===== config.mk =====
export PLATFORM = ihp-sg13g2
export DESIGN_NAME = seven_seg_scanner
export DESIGN_NICKNAME = d
export VERILOG_FILES = /design/src/rtl/display_pkg.sv /design/src/rtl/seg_decoder.sv /design/src/rtl/seven_seg_scanner.sv
export SDC_FILE = /design/constraint.sdc
export NUM_CORES = 1
export LEC_CHECK = 0
export BUFFER_PORTS_ARGS = -buffer_cell sg13g2_buf_2
export CORE_ASPECT_RATIO = 1.4
export CORE_MARGIN = 25
export CORE_UTILIZATION = 45
export CTS_CLUSTER_SIZE = 8
export DETAILED_ROUTE_END_ITERATION = 16
export GPL_TIMING_DRIVEN = 0
export PLACE_DENSITY = 0.78
export SLEW_MARGIN = 20
export SYNTH_ARGS = -nofsm -noshare
export SYNTH_HDL_FRONTEND = slang
export SYNTH_HIERARCHICAL = 1
export SYNTH_SLANG_ARGS = --single-unit

===== constraint.sdc =====
create_clock -name clock -period 1.6 [get_ports clock]
set_clock_uncertainty 0.1 [all_clocks]
set_input_delay 0.32 -clock clock [delete_from_list [all_inputs] [get_ports clock]]
set_output_delay 0.32 -clock clock [all_outputs]
set_load 0.05 [all_outputs]

===== src/rtl/display_pkg.sv =====
// display_pkg: shared segment glyph constants and scan state type for the 7-segment scanner
package display_pkg;
   localparam logic [6:0] SEG_BLANK = 7'h7F;
   localparam logic [6:0] SEG_0 = 7'b0000001;
   localparam logic [6:0] SEG_1 = 7'b1001111;
   localparam logic [6:0] SEG_2 = 7'b0010010;
   localparam logic [6:0] SEG_3 = 7'b0000110;
   localparam logic [6:0] SEG_4 = 7'b1001100;
   localparam logic [6:0] SEG_5 = 7'b0100100;
   localparam logic [6:0] SEG_6 = 7'b0100000;
   localparam logic [6:0] SEG_7 = 7'b0001111;
   localparam logic [6:0] SEG_8 = 7'b0000000;
   localparam logic [6:0] SEG_9 = 7'b0000100;
   localparam logic [6:0] SEG_A = 7'b0001000;
   localparam logic [6:0] SEG_B = 7'b1100000;
   localparam logic [6:0] SEG_C = 7'b0110001;
   localparam logic [6:0] SEG_D = 7'b1000010;
   localparam logic [6:0] SEG_E = 7'b0110000;
   localparam logic [6:0] SEG_F = 7'b0111000;
   typedef enum logic {BLANK, SHOW} scan_state_t;
endpackage


===== src/rtl/seg_decoder.sv =====
// seg_decoder: nibble -> active-low {a..g} segment pattern
//   nibble in 4, seg_n out 7 (bit6 = a)
//   HEX_DIGITS_EN defined: 10..15 show A,b,C,d,E,F; otherwise they show blank
module seg_decoder
   import display_pkg::*;
(
   input  logic [3:0] nibble,
   output logic [6:0] seg_n
);
   always_comb
      case (nibble)
         4'h0: seg_n = SEG_0;
         4'h1: seg_n = SEG_1;
         4'h2: seg_n = SEG_2;
         4'h3: seg_n = SEG_3;
         4'h4: seg_n = SEG_4;
         4'h5: seg_n = SEG_5;
         4'h6: seg_n = SEG_6;
         4'h7: seg_n = SEG_7;
         4'h8: seg_n = SEG_8;
         4'h9: seg_n = SEG_9;
`ifdef HEX_DIGITS_EN
         4'hA: seg_n = SEG_A;
         4'hB: seg_n = SEG_B;
         4'hC: seg_n = SEG_C;
         4'hD: seg_n = SEG_D;
         4'hE: seg_n = SEG_E;
         4'hF: seg_n = SEG_F;
`else
         4'hA, 4'hB, 4'hC, 4'hD, 4'hE, 4'hF: seg_n = SEG_BLANK;
`endif
      endcase
endmodule


===== src/rtl/seven_seg_scanner.sv =====
// seven_seg_scanner: time-multiplexed common-anode 7-segment driver with anti-ghost blanking
//   clock/reset      rising-edge clock, synchronous active-high reset
//   load, value_in   capture packed nibbles (nibble 0 = rightmost digit) into the shadow register
//   lzb              leading-zero blanking enable
//   seg_n, an_n      active-low segments {a..g} and digit anodes, registered
//   frame_start      one-cycle pulse with the first output cycle of the digit-0 slot
//   HEX_DIGITS_EN    selects A..F glyphs inside seg_decoder
module seven_seg_scanner
   import display_pkg::*;
#(
   parameter int NUM_DIGITS   = 4,
   parameter int REFRESH_DIV  = 50000,
   parameter int BLANK_CYCLES = 500
) (
   input  logic                    clock,
   input  logic                    reset,
   input  logic                    load,
   input  logic [4*NUM_DIGITS-1:0] value_in,
   input  logic                    lzb,
   output logic [6:0]              seg_n,
   output logic [NUM_DIGITS-1:0]   an_n,
   output logic                    frame_start
);
   localparam int PW = REFRESH_DIV > 1 ? $clog2(REFRESH_DIV) : 1;
   localparam int DW = NUM_DIGITS > 1 ? $clog2(NUM_DIGITS) : 1;
   localparam logic [PW-1:0] P_LAST  = PW'(REFRESH_DIV - 1);
   localparam logic [PW-1:0] P_BLANK = PW'(BLANK_CYCLES);
   localparam logic [DW-1:0] D_LAST  = DW'(NUM_DIGITS - 1);
   logic [PW-1:0]           presc, presc_nxt;
   logic [DW-1:0]           digit_idx, digit_nxt;
   logic [4*NUM_DIGITS-1:0] shadow;
   scan_state_t             state, state_nxt;
   logic [NUM_DIGITS-1:0]   lead_zero, an_d;
   logic [3:0]              nibble;
   logic [6:0]              glyph, seg_d;
   logic                    wrap, blank_digit;
   always_ff @(posedge clock)
      if (reset) begin
         presc     <= '0;
         digit_idx <= '0;
         state     <= BLANK;
      end else begin
         presc     <= presc_nxt;
         digit_idx <= digit_nxt;
         state     <= state_nxt;
      end
   // state follows the upcoming presc so the BLANK/SHOW phase lines up with the slot counter
   always_comb begin
      wrap      = presc == P_LAST;
      presc_nxt = wrap ? '0 : presc + 1'b1;
      digit_nxt = wrap ? (digit_idx == D_LAST ? '0 : digit_idx + 1'b1) : digit_idx;
      state_nxt = presc_nxt < P_BLANK ? BLANK : SHOW;
   end
   always_ff @(posedge clock)
      if (reset) shadow <= '0;
      else if (load) shadow <= value_in;
   // lead_zero[k]: every nibble from k up to the most significant one is zero
   always_comb begin
      lead_zero = '0;
      for (int k = 0; k < NUM_DIGITS; k++) lead_zero[k] = (shadow >> (4 * k)) == '0;
   end
   assign nibble = shadow[{digit_idx, 2'b00} +: 4];
   seg_decoder u_dec (
      .nibble (nibble),
      .seg_n  (glyph)
   );
   always_comb begin
      blank_digit = lzb && digit_idx != '0 && lead_zero[digit_idx];
      seg_d       = state == SHOW && !blank_digit ? glyph : SEG_BLANK;
      an_d        = state == SHOW ? ~(NUM_DIGITS'(1) << digit_idx) : '1;
   end
   always_ff @(posedge clock)
      if (reset) begin
         seg_n       <= SEG_BLANK;
         an_n        <= '1;
         frame_start <= 1'b0;
      end else begin
         seg_n       <= seg_d;
         an_n        <= an_d;
         frame_start <= presc == '0 && digit_idx == '0;
      end
endmodule


==> flow_summary.rst, run 1 <==
.. list-table::
   :header-rows: 1

   * - Metric
     - Value
   * - Via count
     - 1759
   * - Share of layout cells above drive strength 1
     - between 10% and 20%
   * - Core outline area
     - 8890 sq um
   * - Synthesis-stage register bit count
     - 47
   * - Worst slew pin tran
     - 0.259 ns
   * - Core occupancy in the finished layout
     - between 50% and 60%
   * - Capturing instance or port of the critical path
     - state
   * - Final setup margin
     - 0.134 ns
   * - Layout Area Growth over Synthesis
     - 20.6%
   * - Initial core utilization
     - 47.4%
   * - Count of H-tree levels built during CTS
     - 3
   * - Endpoint class of the critical path
     - flop
   * - CP delay by family, top
     - simple AND/OR/NAND/NOR gates
   * - Startpoint kind of the worst setup timing path
     - flop
   * - Setup repair after global routing missed its margin
     - no
   * - Buffer depth of the longest clock path
     - 2
   * - Port Buffer Count
     - 31
   * - Post-synthesis sequential area ratio
     - 54.7%
   * - Height of the die
     - approximately 160 um
   * - Reg-to-reg setup timing slack
     - 0.13 ns
   * - Max-Cap Viols
     - 0
   * - Launching element of the worst setup path
     - presc[1]
   * - Leakage power of the design
     - 0.254 uW
   * - Global placer's final weighted congestion
     - 0.508
   * - Antenna diode count
     - 0
   * - Reg2reg end
     - state
   * - Cell repeated most along the worst path
     - sg13g2_nand4_1
   * - Mean number of vias per cell
     - 5.27
   * - Cell-by-cell trace of the critical path
     - nand4_1, buf_4, nor3_2, a21o_1, buf_8, buf_1, nand3b_1, nand4_1
   * - Cts-stage hold buffer count
     - 0
   * - # IOs
     - 32
   * - Setup Slack @ Placement
     - -0.0678 ns
   * - Worst slew margin
     - 89.7%
   * - Worst reg2reg path depth
     - 8
   * - Final std cell area, no fill
     - between 5000 and 6000 sq um
   * - HPWL reported at the end of detailed placement
     - between 5000 and 6000 um
   * - PwrDens
     - 429 nW/um^2
   * - Worst reg2reg startpoint
     - presc[1]
   * - Total detailed-routing wirelength
     - roughly 6900 um
   * - Number of well-tap cells placed
     - 0
   * - Period utilization
     - 91.6%
   * - Maximum number of pins on one net before global-route repair
     - 9
   * - Total CTS buffers
     - 9
   * - Post-synth cell types
     - 27
   * - Final period demand of the worst path
     - around 1.5 ns
   * - Number of optimization iterations in the first detailed-route pass
     - 4
   * - Global routing usage summed across all routing layers
     - 4.65%
   * - Worst EP arrival
     - 1.46 ns
   * - Mean post-synth cell area
     - about 18 sq um
   * - Clock tree from TritonCTS
     - done
   * - Post-synthesis instance area
     - 4210 sq um
   * - Clock network latency to the later pin of the worst-skew pair
     - 0.23 ns
   * - Total number of cells along the worst setup path
     - 8
   * - Fin. Hold Viols
     - 0
   * - Status
     - finished clean
   * - Global-route wire length before repair
     - about 11000 um
   * - Routed wire per std cell
     - 20.6 um
   * - Antenna violations before repair
     - 0
   * - Buf/Inv on CP
     - 3
   * - Drt initial violations
     - 107
   * - DR DRC count
     - 0
   * - Max Freq
     - between 600 and 700 MHz
   * - Count of nets after finishing
     - 355
   * - Post-detailed-route count of antenna-violating nets
     - 0
   * - Post-Syn Instances
     - 236
   * - Top fanout value on the critical path
     - 8
   * - Final setup violation count
     - 0
   * - Stage delay of the slowest cell on the critical path
     - 0.26 ns
   * - Global-route congestion overflow total
     - 0
   * - Cell with the largest stage delay on the worst path
     - sg13g2_dfrbpq_1
   * - Final number of max-transition violations
     - 0
   * - Total cell area at the placement stage
     - 4910 sq um
   * - Kind of path behind the tightest hold check
     - in -> reg
   * - Total negative slack for setup checks
     - 0 ns
   * - Filler cells
     - 512
   * - Floorplan die area
     - 21700 sq um
   * - PnR Total Power
     - approximately 2200 uW
   * - Most used cells in the layout excluding fill and tap cells
     - sg13g2_tiehi (47), sg13g2_dfrbpq_1 (46), sg13g2_buf_2 (32)
   * - Via count of the first global-routing pass
     - about 1800
   * - Maximum vdd drop
     - around 2700 uV
   * - Number of max-fanout violations in the final report
     - 0
   * - Buffer type at the clock tree root
     - sg13g2_buf_4
   * - Critical path data required time
     - 1.59 ns
   * - Standard-cell rows
     - 29
   * - Worst setup path category
     - reg -> reg
   * - Register clock-pin slew on the reported worst setup and hold paths
     - 0.05 ns
   * - Leading cell type in the layout, fill and taps excluded
     - sg13g2_tiehi
   * - Width of the die
     - around 130 um
   * - Number of synthesis warnings
     - 4
   * - CTS sink count
     - 47
layer usage:
metal | routed length, um | vias up | GRT usage (%)
Metal1 | - | 992 | -
Metal2 | 4110 | 736 | 13.2
Metal3 | 2650 | 31 | 6.29
Metal4 | 108 | 0 | 0
Metal5 | 0 | - | 0
how the worst min path moves through the flow:
stage	start	end	slack [ns]	cells after the start
final	value_in[4]	shadow[4]	0.16	3
after detailed placement	shadow[1]	shadow[1]	0.20	2
after floorplan	shadow[0]	shadow[0]	0.18	2
after CTS	value_in[15]	shadow[15]	0.16	3
after global routing	value_in[3]	shadow[3]	0.14	3
after global placement	shadow[1]	shadow[1]	0.19	2
worst min-delay path: cells and delay by family:
kind	cells	cell delay, ns
AOI/OAI and AO/OA	1	0.05
buffers and inverters	1	0.06
and+or+nand+nor	1	0.03
cell type report:
| class | count | area (sq um) | area share [%] |
|---|---|---|---|
| tie | 47 | 341 | 6.72 |
| clock buffer | 9 | 131 | 2.57 |
| inverter | 3 | 16.3 | 0.322 |
| timing repair buffer | 43 | 385 | 7.57 |
| clock inverter | 1 | 5.44 | 0.107 |
| multi-input combinational | 175 | 1800 | 35.4 |
| buffer | 9 | 98.0 | 1.93 |
| sequential | 47 | 2300 | 45.4 |
report_power, final:
group / internal [uW] / switching [uW] / total (uW)
Combinational: 63.5 / 68.7 / 132
Sequential: 1580 / 16.7 / 1600
Clock: 209 / 244 / 453
registers in the layout (all words and copies together), names as in the netlist:
register,flops
frame_start,1
presc,16
an_n,4
shadow,16
seg_n,7
digit_idx,2
state,1
logic make-up after synthesis:
logic type	count (synthesis)	synth area share, %
simple gates	124	26.2
flops	47	54.7
buf+inv	13	2.89
other cells	1	0.172
compound gates	30	6.63
xor+xnor	17	5.86
mux	4	3.62
stage by stage:
stage          instances  hold slack, ns
5_1_grt              334           0.143
3_3_place_gp         313           0.195
2_1_floorplan        282           0.183
6_report             334           0.163
3_5_place_dp         324           0.198
4_1_cts              334           0.156
synth_stat cells:
cell             instances  area, sq um
sg13g2_dfrbpq_1         47         2300
sg13g2_nand2_1          27          196
sg13g2_nand2b_1         26          236
sg13g2_nor2_1           23          167
sg13g2_a21oi_1          18          163
sg13g2_xor2_1           13          189
sg13g2_nand3_1           9         81.6
sg13g2_o21ai_1           9         81.6
sg13g2_buf_1             8         58.1
sg13g2_nand4_1           7         76.2
sg13g2_and2_1            6         54.4
sg13g2_nor4_1            5         54.4
sg13g2_mux4_1            4          152
sg13g2_nand3b_1          4         50.8
sg13g2_nor2b_1           4         36.3
sg13g2_nor3_1            4         36.3
sg13g2_xnor2_1           4         58.1
sg13g2_and4_1            3         43.5
sg13g2_inv_1             3         16.3
sg13g2_or2_1             3         27.2
sg13g2_a22oi_1           2         21.7
sg13g2_buf_8             2         47.2
sg13g2_a21o_1            1         12.7
sg13g2_nor2b_2           1         12.7
sg13g2_nor3_2            1         16.3
sg13g2_or3_1             1         12.7
sg13g2_tiehi             1         7.26
repair_timing:
| action | 4_1_cts | 5_1_grt |
|---|---|---|
| setup buffers | 0 | 1 |
| gates resized for setup | 2 | 4 |
| setup endpoints to repair | 6 | 7 |
| pin swaps | 0 | 0 |
Note: power is estimated with default switching activity, not from simulation.
==> run 2: changes to the inputs <==
--- a/config.mk
+++ b/config.mk
@@ -13,6 +13,7 @@
 export DETAILED_ROUTE_END_ITERATION = 16
 export GPL_TIMING_DRIVEN = 0
 export PLACE_DENSITY = 0.78
+export RECOVER_POWER = 25
 export SLEW_MARGIN = 20
 export SYNTH_ARGS = -nofsm -noshare
 export SYNTH_HDL_FRONTEND = slang
==> flow_summary.rst, run 2 (same netlist as run 1, synthesis figures left out) <==
.. list-table::
   :header-rows: 1

   * - Metric
     - Value
   * - Final std cell area, no fill
     - 5070 sq um
   * - Global-route wire length before repair
     - 11100 um
   * - Via count of the first global-routing pass
     - about 1800
   * - Layout Area Growth over Synthesis
     - 20.4%
   * - Total CTS buffers
     - 9
   * - Filler cells
     - 515
   * - Max Freq
     - 682 MHz
   * - Routed wire per std cell
     - 20.6 um
   * - Drt initial violations
     - 105
   * - Metal3 routed WL
     - 2640 um
   * - Final number of max-transition violations
     - 0
   * - Setup repair after global routing missed its margin
     - no
   * - Cell-by-cell trace of the critical path
     - nand4_1, buf_4, nor3_2, a21o_1, buf_8, buf_1, nand3b_1, nand4_1
   * - Worst setup path category
     - reg -> reg
   * - Highest Signal Layer
     - Metal4
   * - Clock tree from TritonCTS
     - done
   * - Clock network latency to the later pin of the worst-skew pair
     - 0.23 ns
   * - Status
     - finished clean
   * - Maximum number of pins on one net before global-route repair
     - 9
   * - Global-route congestion overflow total
     - 0
   * - Period utilization
     - about nine tenths
   * - Cell repeated most along the worst path
     - sg13g2_nand4_1
   * - CTS sink count
     - between 40 and 50
   * - Max-Cap Viols
     - 0
   * - Port Buffer Count
     - 31
   * - Worst slew pin tran
     - 0.259 ns
   * - Top fanout value on the critical path
     - 8
   * - Share of layout cells above drive strength 1
     - 13.8%
   * - CP delay by family, top
     - simple AND/OR/NAND/NOR gates
   * - Leakage power of the design
     - between 0.2 and 0.3 uW
   * - Metal2 layer wirelength in the final routing
     - 4160 um
   * - Startpoint kind of the worst setup timing path
     - flop
   * - Critical path data required time
     - 1.60 ns
   * - Global placer's final weighted congestion
     - 0.508
   * - Most used cells in the layout excluding fill and tap cells
     - sg13g2_tiehi (47), sg13g2_dfrbpq_1 (46), sg13g2_buf_2 (28)
   * - Count of H-tree levels built during CTS
     - 3
   * - Buffer type at the clock tree root
     - sg13g2_buf_4
   * - Via count
     - approximately 1800
   * - Number of max-fanout violations in the final report
     - 0
   * - Leading cell type in the layout, fill and taps excluded
     - sg13g2_tiehi
   * - HPWL reported at the end of detailed placement
     - between 5000 and 6000 um
   * - Maximum vdd drop
     - approximately 2700 uV
   * - Global routing usage summed across all routing layers
     - 4.65%
   * - Sequential cell area
     - 2300 sq um
   * - Floorplan die area
     - 21700 sq um
   * - Initial core utilization
     - between 40% and 50%
   * - Number of optimization iterations in the first detailed-route pass
     - 4
   * - Height of the die
     - 164 um
   * - Kind of path behind the tightest hold check
     - in -> reg
   * - Final period demand of the worst path
     - 1.47 ns
   * - Register clock-pin slew on the reported worst setup and hold paths
     - 0.05 ns
   * - Stage delay of the slowest cell on the critical path
     - roughly 0.26 ns
   * - Number of well-tap cells placed
     - 0
   * - Metal4 wire length
     - 69 um
   * - Final setup violation count
     - 0
   * - Core outline area
     - 8890 sq um
   * - Area of the multi-input gates
     - 1800 sq um
   * - # IOs
     - 32
   * - Buf/Inv on CP
     - 3
   * - Post-detailed-route count of antenna-violating nets
     - 0
   * - Antenna violations before repair
     - 0
   * - Cts-stage hold buffer count
     - 0
   * - Registers with the highest flip-flop counts
     - presc x16, shadow x16, seg_n x7
   * - Fin. Hold Viols
     - 0
   * - Worst EP arrival
     - 1.46 ns
   * - Count of nets after finishing
     - ~360
   * - Endpoint class of the critical path
     - flop
   * - Mean number of vias per cell
     - 5.27
   * - Total detailed-routing wirelength
     - 6870 um
   * - WHS
     - 0.163 ns
   * - Total cell area at the placement stage
     - 4910 sq um
   * - PwrDens
     - about 430 nW/um^2
   * - Worst slew margin
     - roughly nine tenths
   * - DR DRC count
     - 0
   * - Buffer depth of the longest clock path
     - 2
   * - Standard-cell rows
     - 29
   * - Antenna diode count
     - 0
   * - Cell with the largest stage delay on the worst path
     - sg13g2_dfrbpq_1
   * - Width of the die
     - 132 um
run 2: power breakdown:
part / total [uW] / switching (uW) / internal, uW
Sequential: 1600 / 16.6 / 1580
Combinational: 132 / 68.7 / 62.9
Clock: 453 / 244 / 209
run 2: area by class of cell:
type / count / share of cell area [%]
Multi-Input combinational cell: 175 / 35.5
Tie cell: 47 / 6.73
Buffer: 9 / 1.93
Clock buffer: 9 / 2.58
Clock inverter: 1 / 0.107
Sequential cell: 47 / 45.4
Inverter: 3 / 0.322
Timing Repair Buffer: 43 / 7.44
run 2: final timing paths:
check              start         to  slack [ns]  cells past startpoint
max             presc[1]      state        0.13                      8
min          value_in[4]  shadow[4]        0.16                      3
max reg2reg     presc[1]      state        0.13                      8
min reg2reg    shadow[1]  shadow[1]        0.21                      2
run 2: metal layers:
metal | vias up | track usage, %
Metal1 | 994 | -
Metal2 | 741 | 13.2
Metal3 | 25 | 6.29
Metal4 | 0 | 0
Metal5 | - | 0
run 2: worst min-delay path, cell delays in order:
cell and delay (ns):
sg13g2_buf_2 0.06, sg13g2_nand2_1 0.03, sg13g2_a21oi_1 0.05
run 2: repair_timing:
action / in CTS / in global routing
setup endpoints to repair: 6 / 7
pin swaps: 0 / 0
resized for setup: 2 / 4
hold endpoints to repair: 0 / 0
setup buffers: 0 / 1
run 2: stage by stage:
stage	worst slack (ns)	std cells	TNS, ns	util, %	power, uW
after global routing	0.0326	334	0	57.0	2250
after global placement	0.112	313	0	54.3	1740
final	0.134	334	0	57.0	2180
after detailed placement	-0.0678	324	-0.208	55.2	1740
after floorplan	0.235	282	0	-	1700
after CTS	0.0101	334	0	56.8	2190
==> run 3: changes to the inputs <==
--- a/config.mk
+++ b/config.mk
@@ -8,11 +8,12 @@
 export BUFFER_PORTS_ARGS = -buffer_cell sg13g2_buf_2
 export CORE_ASPECT_RATIO = 1.4
 export CORE_MARGIN = 25
-export CORE_UTILIZATION = 45
+export CORE_UTILIZATION = 35
+export CTS_BUF_LIST = sg13g2_buf_8
 export CTS_CLUSTER_SIZE = 8
 export DETAILED_ROUTE_END_ITERATION = 16
 export GPL_TIMING_DRIVEN = 0
-export PLACE_DENSITY = 0.78
+export PLACE_DENSITY = 0.66
 export RECOVER_POWER = 25
 export SLEW_MARGIN = 20
 export SYNTH_ARGS = -nofsm -noshare
==> flow_summary.rst, run 3 (same netlist as run 1, synthesis figures left out) <==
.. list-table::
   :header-rows: 1

   * - Metric
     - Value
   * - Worst setup path category
     - reg -> reg
   * - Port Buffer Count
     - 31
   * - Reported net switching power
     - 361 uW
   * - Number of optimization iterations in the first detailed-route pass
     - 4
   * - Endpoint class of the critical path
     - flop
   * - Antenna diode count
     - 0
   * - Fraction of power spent switching nets
     - 14.9%
   * - Core outline area
     - 11500 sq um
   * - Registers with the highest flip-flop counts
     - presc x16, shadow x16, seg_n x7
   * - HPWL reported at the end of detailed placement
     - 5460 um
   * - Setup Slack @ Placement
     - -0.0412 ns
   * - Number of max-fanout violations in the final report
     - 0
   * - Top fanout value on the critical path
     - 8
   * - Most used cells in the layout excluding fill and tap cells
     - sg13g2_dfrbpq_1 (47), sg13g2_tiehi (47), sg13g2_nand2_1 (27)
   * - Floorplan die area
     - 25700 sq um
   * - Clock tree from TritonCTS
     - done
   * - Global routing usage summed across all routing layers
     - 3.94%
   * - DR DRC count
     - 0
   * - Total CTS buffers
     - 9
   * - CTS sink count
     - 47
   * - Maximum vdd drop
     - 3680 uV
   * - Final period demand of the worst path
     - 1.50 ns
   * - Metal2 layer wirelength in the final routing
     - 4090 um
   * - Mean number of vias per cell
     - 5.26
   * - Antenna violations before repair
     - 0
   * - Worst slew margin
     - 89.9%
   * - Metal3 routed WL
     - between 2000 and 3000 um
   * - WHS
     - roughly 0.2 ns
   * - Part of the power in registers
     - 66.0%
   * - Global-route congestion overflow total
     - 0
   * - Highest Signal Layer
     - Metal4
   * - Gate power share
     - 5.4%
   * - Max-Cap Viols
     - 0
   * - Initial core utilization
     - a little over a third
   * - Post-detailed-route count of antenna-violating nets
     - 0
   * - Filler cells
     - 725
   * - Standard-cell rows
     - 33
   * - Buffer depth of the longest clock path
     - 2
   * - Share of layout cells above drive strength 1
     - 12.2%
   * - Clock network latency to the later pin of the worst-skew pair
     - 0.17 ns
   * - Startpoint kind of the worst setup timing path
     - flop
   * - Routed wire per std cell
     - 20.4 um
   * - Final setup violation count
     - 0
   * - Clock network fraction of design power
     - 28.6%
   * - Via count of the first global-routing pass
     - ~1800
   * - Area of the multi-input gates
     - 1790 sq um
   * - Sequential cell area
     - 2300 sq um
   * - Count of H-tree levels built during CTS
     - 3
   * - Width of the die
     - ~140 um
   * - Count of nets after finishing
     - 357
   * - Drt initial violations
     - 102
   * - Final number of max-transition violations
     - 0
   * - Height of the die
     - 180 um
   * - Register clock-pin slew on the reported worst setup and hold paths
     - 0.03 ns
   * - Final setup margin
     - 0.101 ns
   * - Critical path data required time
     - 1.54 ns
   * - Period utilization
     - 93.7%
   * - Total detailed-routing wirelength
     - 6860 um
   * - Global-route wire length before repair
     - ~11000 um
   * - Metal4 wire length
     - 74 um
   * - Max Freq
     - approximately 670 MHz
   * - Number of well-tap cells placed
     - 0
   * - Buffer type at the clock tree root
     - sg13g2_buf_8
   * - Worst EP arrival
     - 1.44 ns
   * - Fin. Hold Viols
     - 0
   * - PwrDens
     - 471 nW/um^2
   * - Via count
     - 1767
   * - Layout Area Growth over Synthesis
     - 22.1%
   * - Global placer's final weighted congestion
     - 0.505
   * - Status
     - finished clean
   * - Leakage power of the design
     - 0.411 uW
   * - # IOs
     - 32
   * - Maximum number of pins on one net before global-route repair
     - 9
   * - Kind of path behind the tightest hold check
     - reg -> reg
   * - Worst slew pin tran
     - about 0.25 ns
   * - Internal power of the cells
     - 2060 uW
==> run 3: power groups by stage <==
stage / registers [uW] / clock network (uW) / logic (uW)
2_1_floorplan: 1610 / 0 / 87.1
3_3_place_gp: 1610 / 0 / 123
3_5_place_dp: 1610 / 0 / 131
4_1_cts: 1600 / 710 / 131
5_1_grt: 1600 / 749 / 147
6_report: 1600 / 692 / 131
==> run 3: path summary, 6_finish.rpt <==
check                               start   endpoint  slack [ns]  cells past startpoint
worst max-delay path             presc[2]      state        0.10                      8
worst min-delay path            shadow[0]  shadow[0]        0.20                      2
worst max register to register   presc[2]      state        0.10                      8
worst min register to register  shadow[0]  shadow[0]        0.20                      2
==> run 3: timing repair <==
action                                  4_1_cts  5_1_grt
setup buffers                                 0        2
pin swaps                                     0        0
resized for setup                             2        3
endpoints found under the setup margin        5        6
hold buffers                                  0        0
==> run 3: final cells by class <==
| class | count | area share [%] |
|---|---|---|
| buffer | 10 | 2.05 |
| clock inverter | 1 | 0.106 |
| clock buffer | 9 | 4.13 |
| timing repair buffer | 44 | 7.27 |
| inverter | 3 | 0.317 |
| multi-input combinational | 175 | 34.7 |
| tie | 47 | 6.63 |
| sequential | 47 | 44.8 |
==> run 3: layer usage <==
metal / global-route usage, % / vias up
Metal4: 0 / 0
Metal2: 11.0 / 741
Metal1: - / 998
Metal3: 5.41 / 28
Metal5: 0 / -
==> run 3: worst max-delay path: stages, from the launching register on <==
cell and delay [ns]:
sg13g2_dfrbpq_1 0.24, sg13g2_nand4_1 0.15, sg13g2_buf_2 0.13, sg13g2_nor3_2 0.15, sg13g2_a21o_1 0.16, sg13g2_buf_8 0.08, sg13g2_buf_1 0.15, sg13g2_or2_1 0.12
sg13g2_nand4_1 0.10
==> run 3: through the flow <==
stage / std cells / util, % / TNS [ns] / total power [uW] / cell area, sq um
4_1_cts: 334 / 44.6 / 0 / 2440 / 5130
2_1_floorplan: 282 / - / 0 / 1700 / 4550
3_3_place_gp: 313 / 42.0 / 0 / 1740 / 4830
3_5_place_dp: 324 / 42.7 / -0.121 / 1750 / 4910
6_report: 336 / 44.7 / 0 / 2420 / 5140
5_1_grt: 336 / 44.7 / -0.0120 / 2500 / 5140
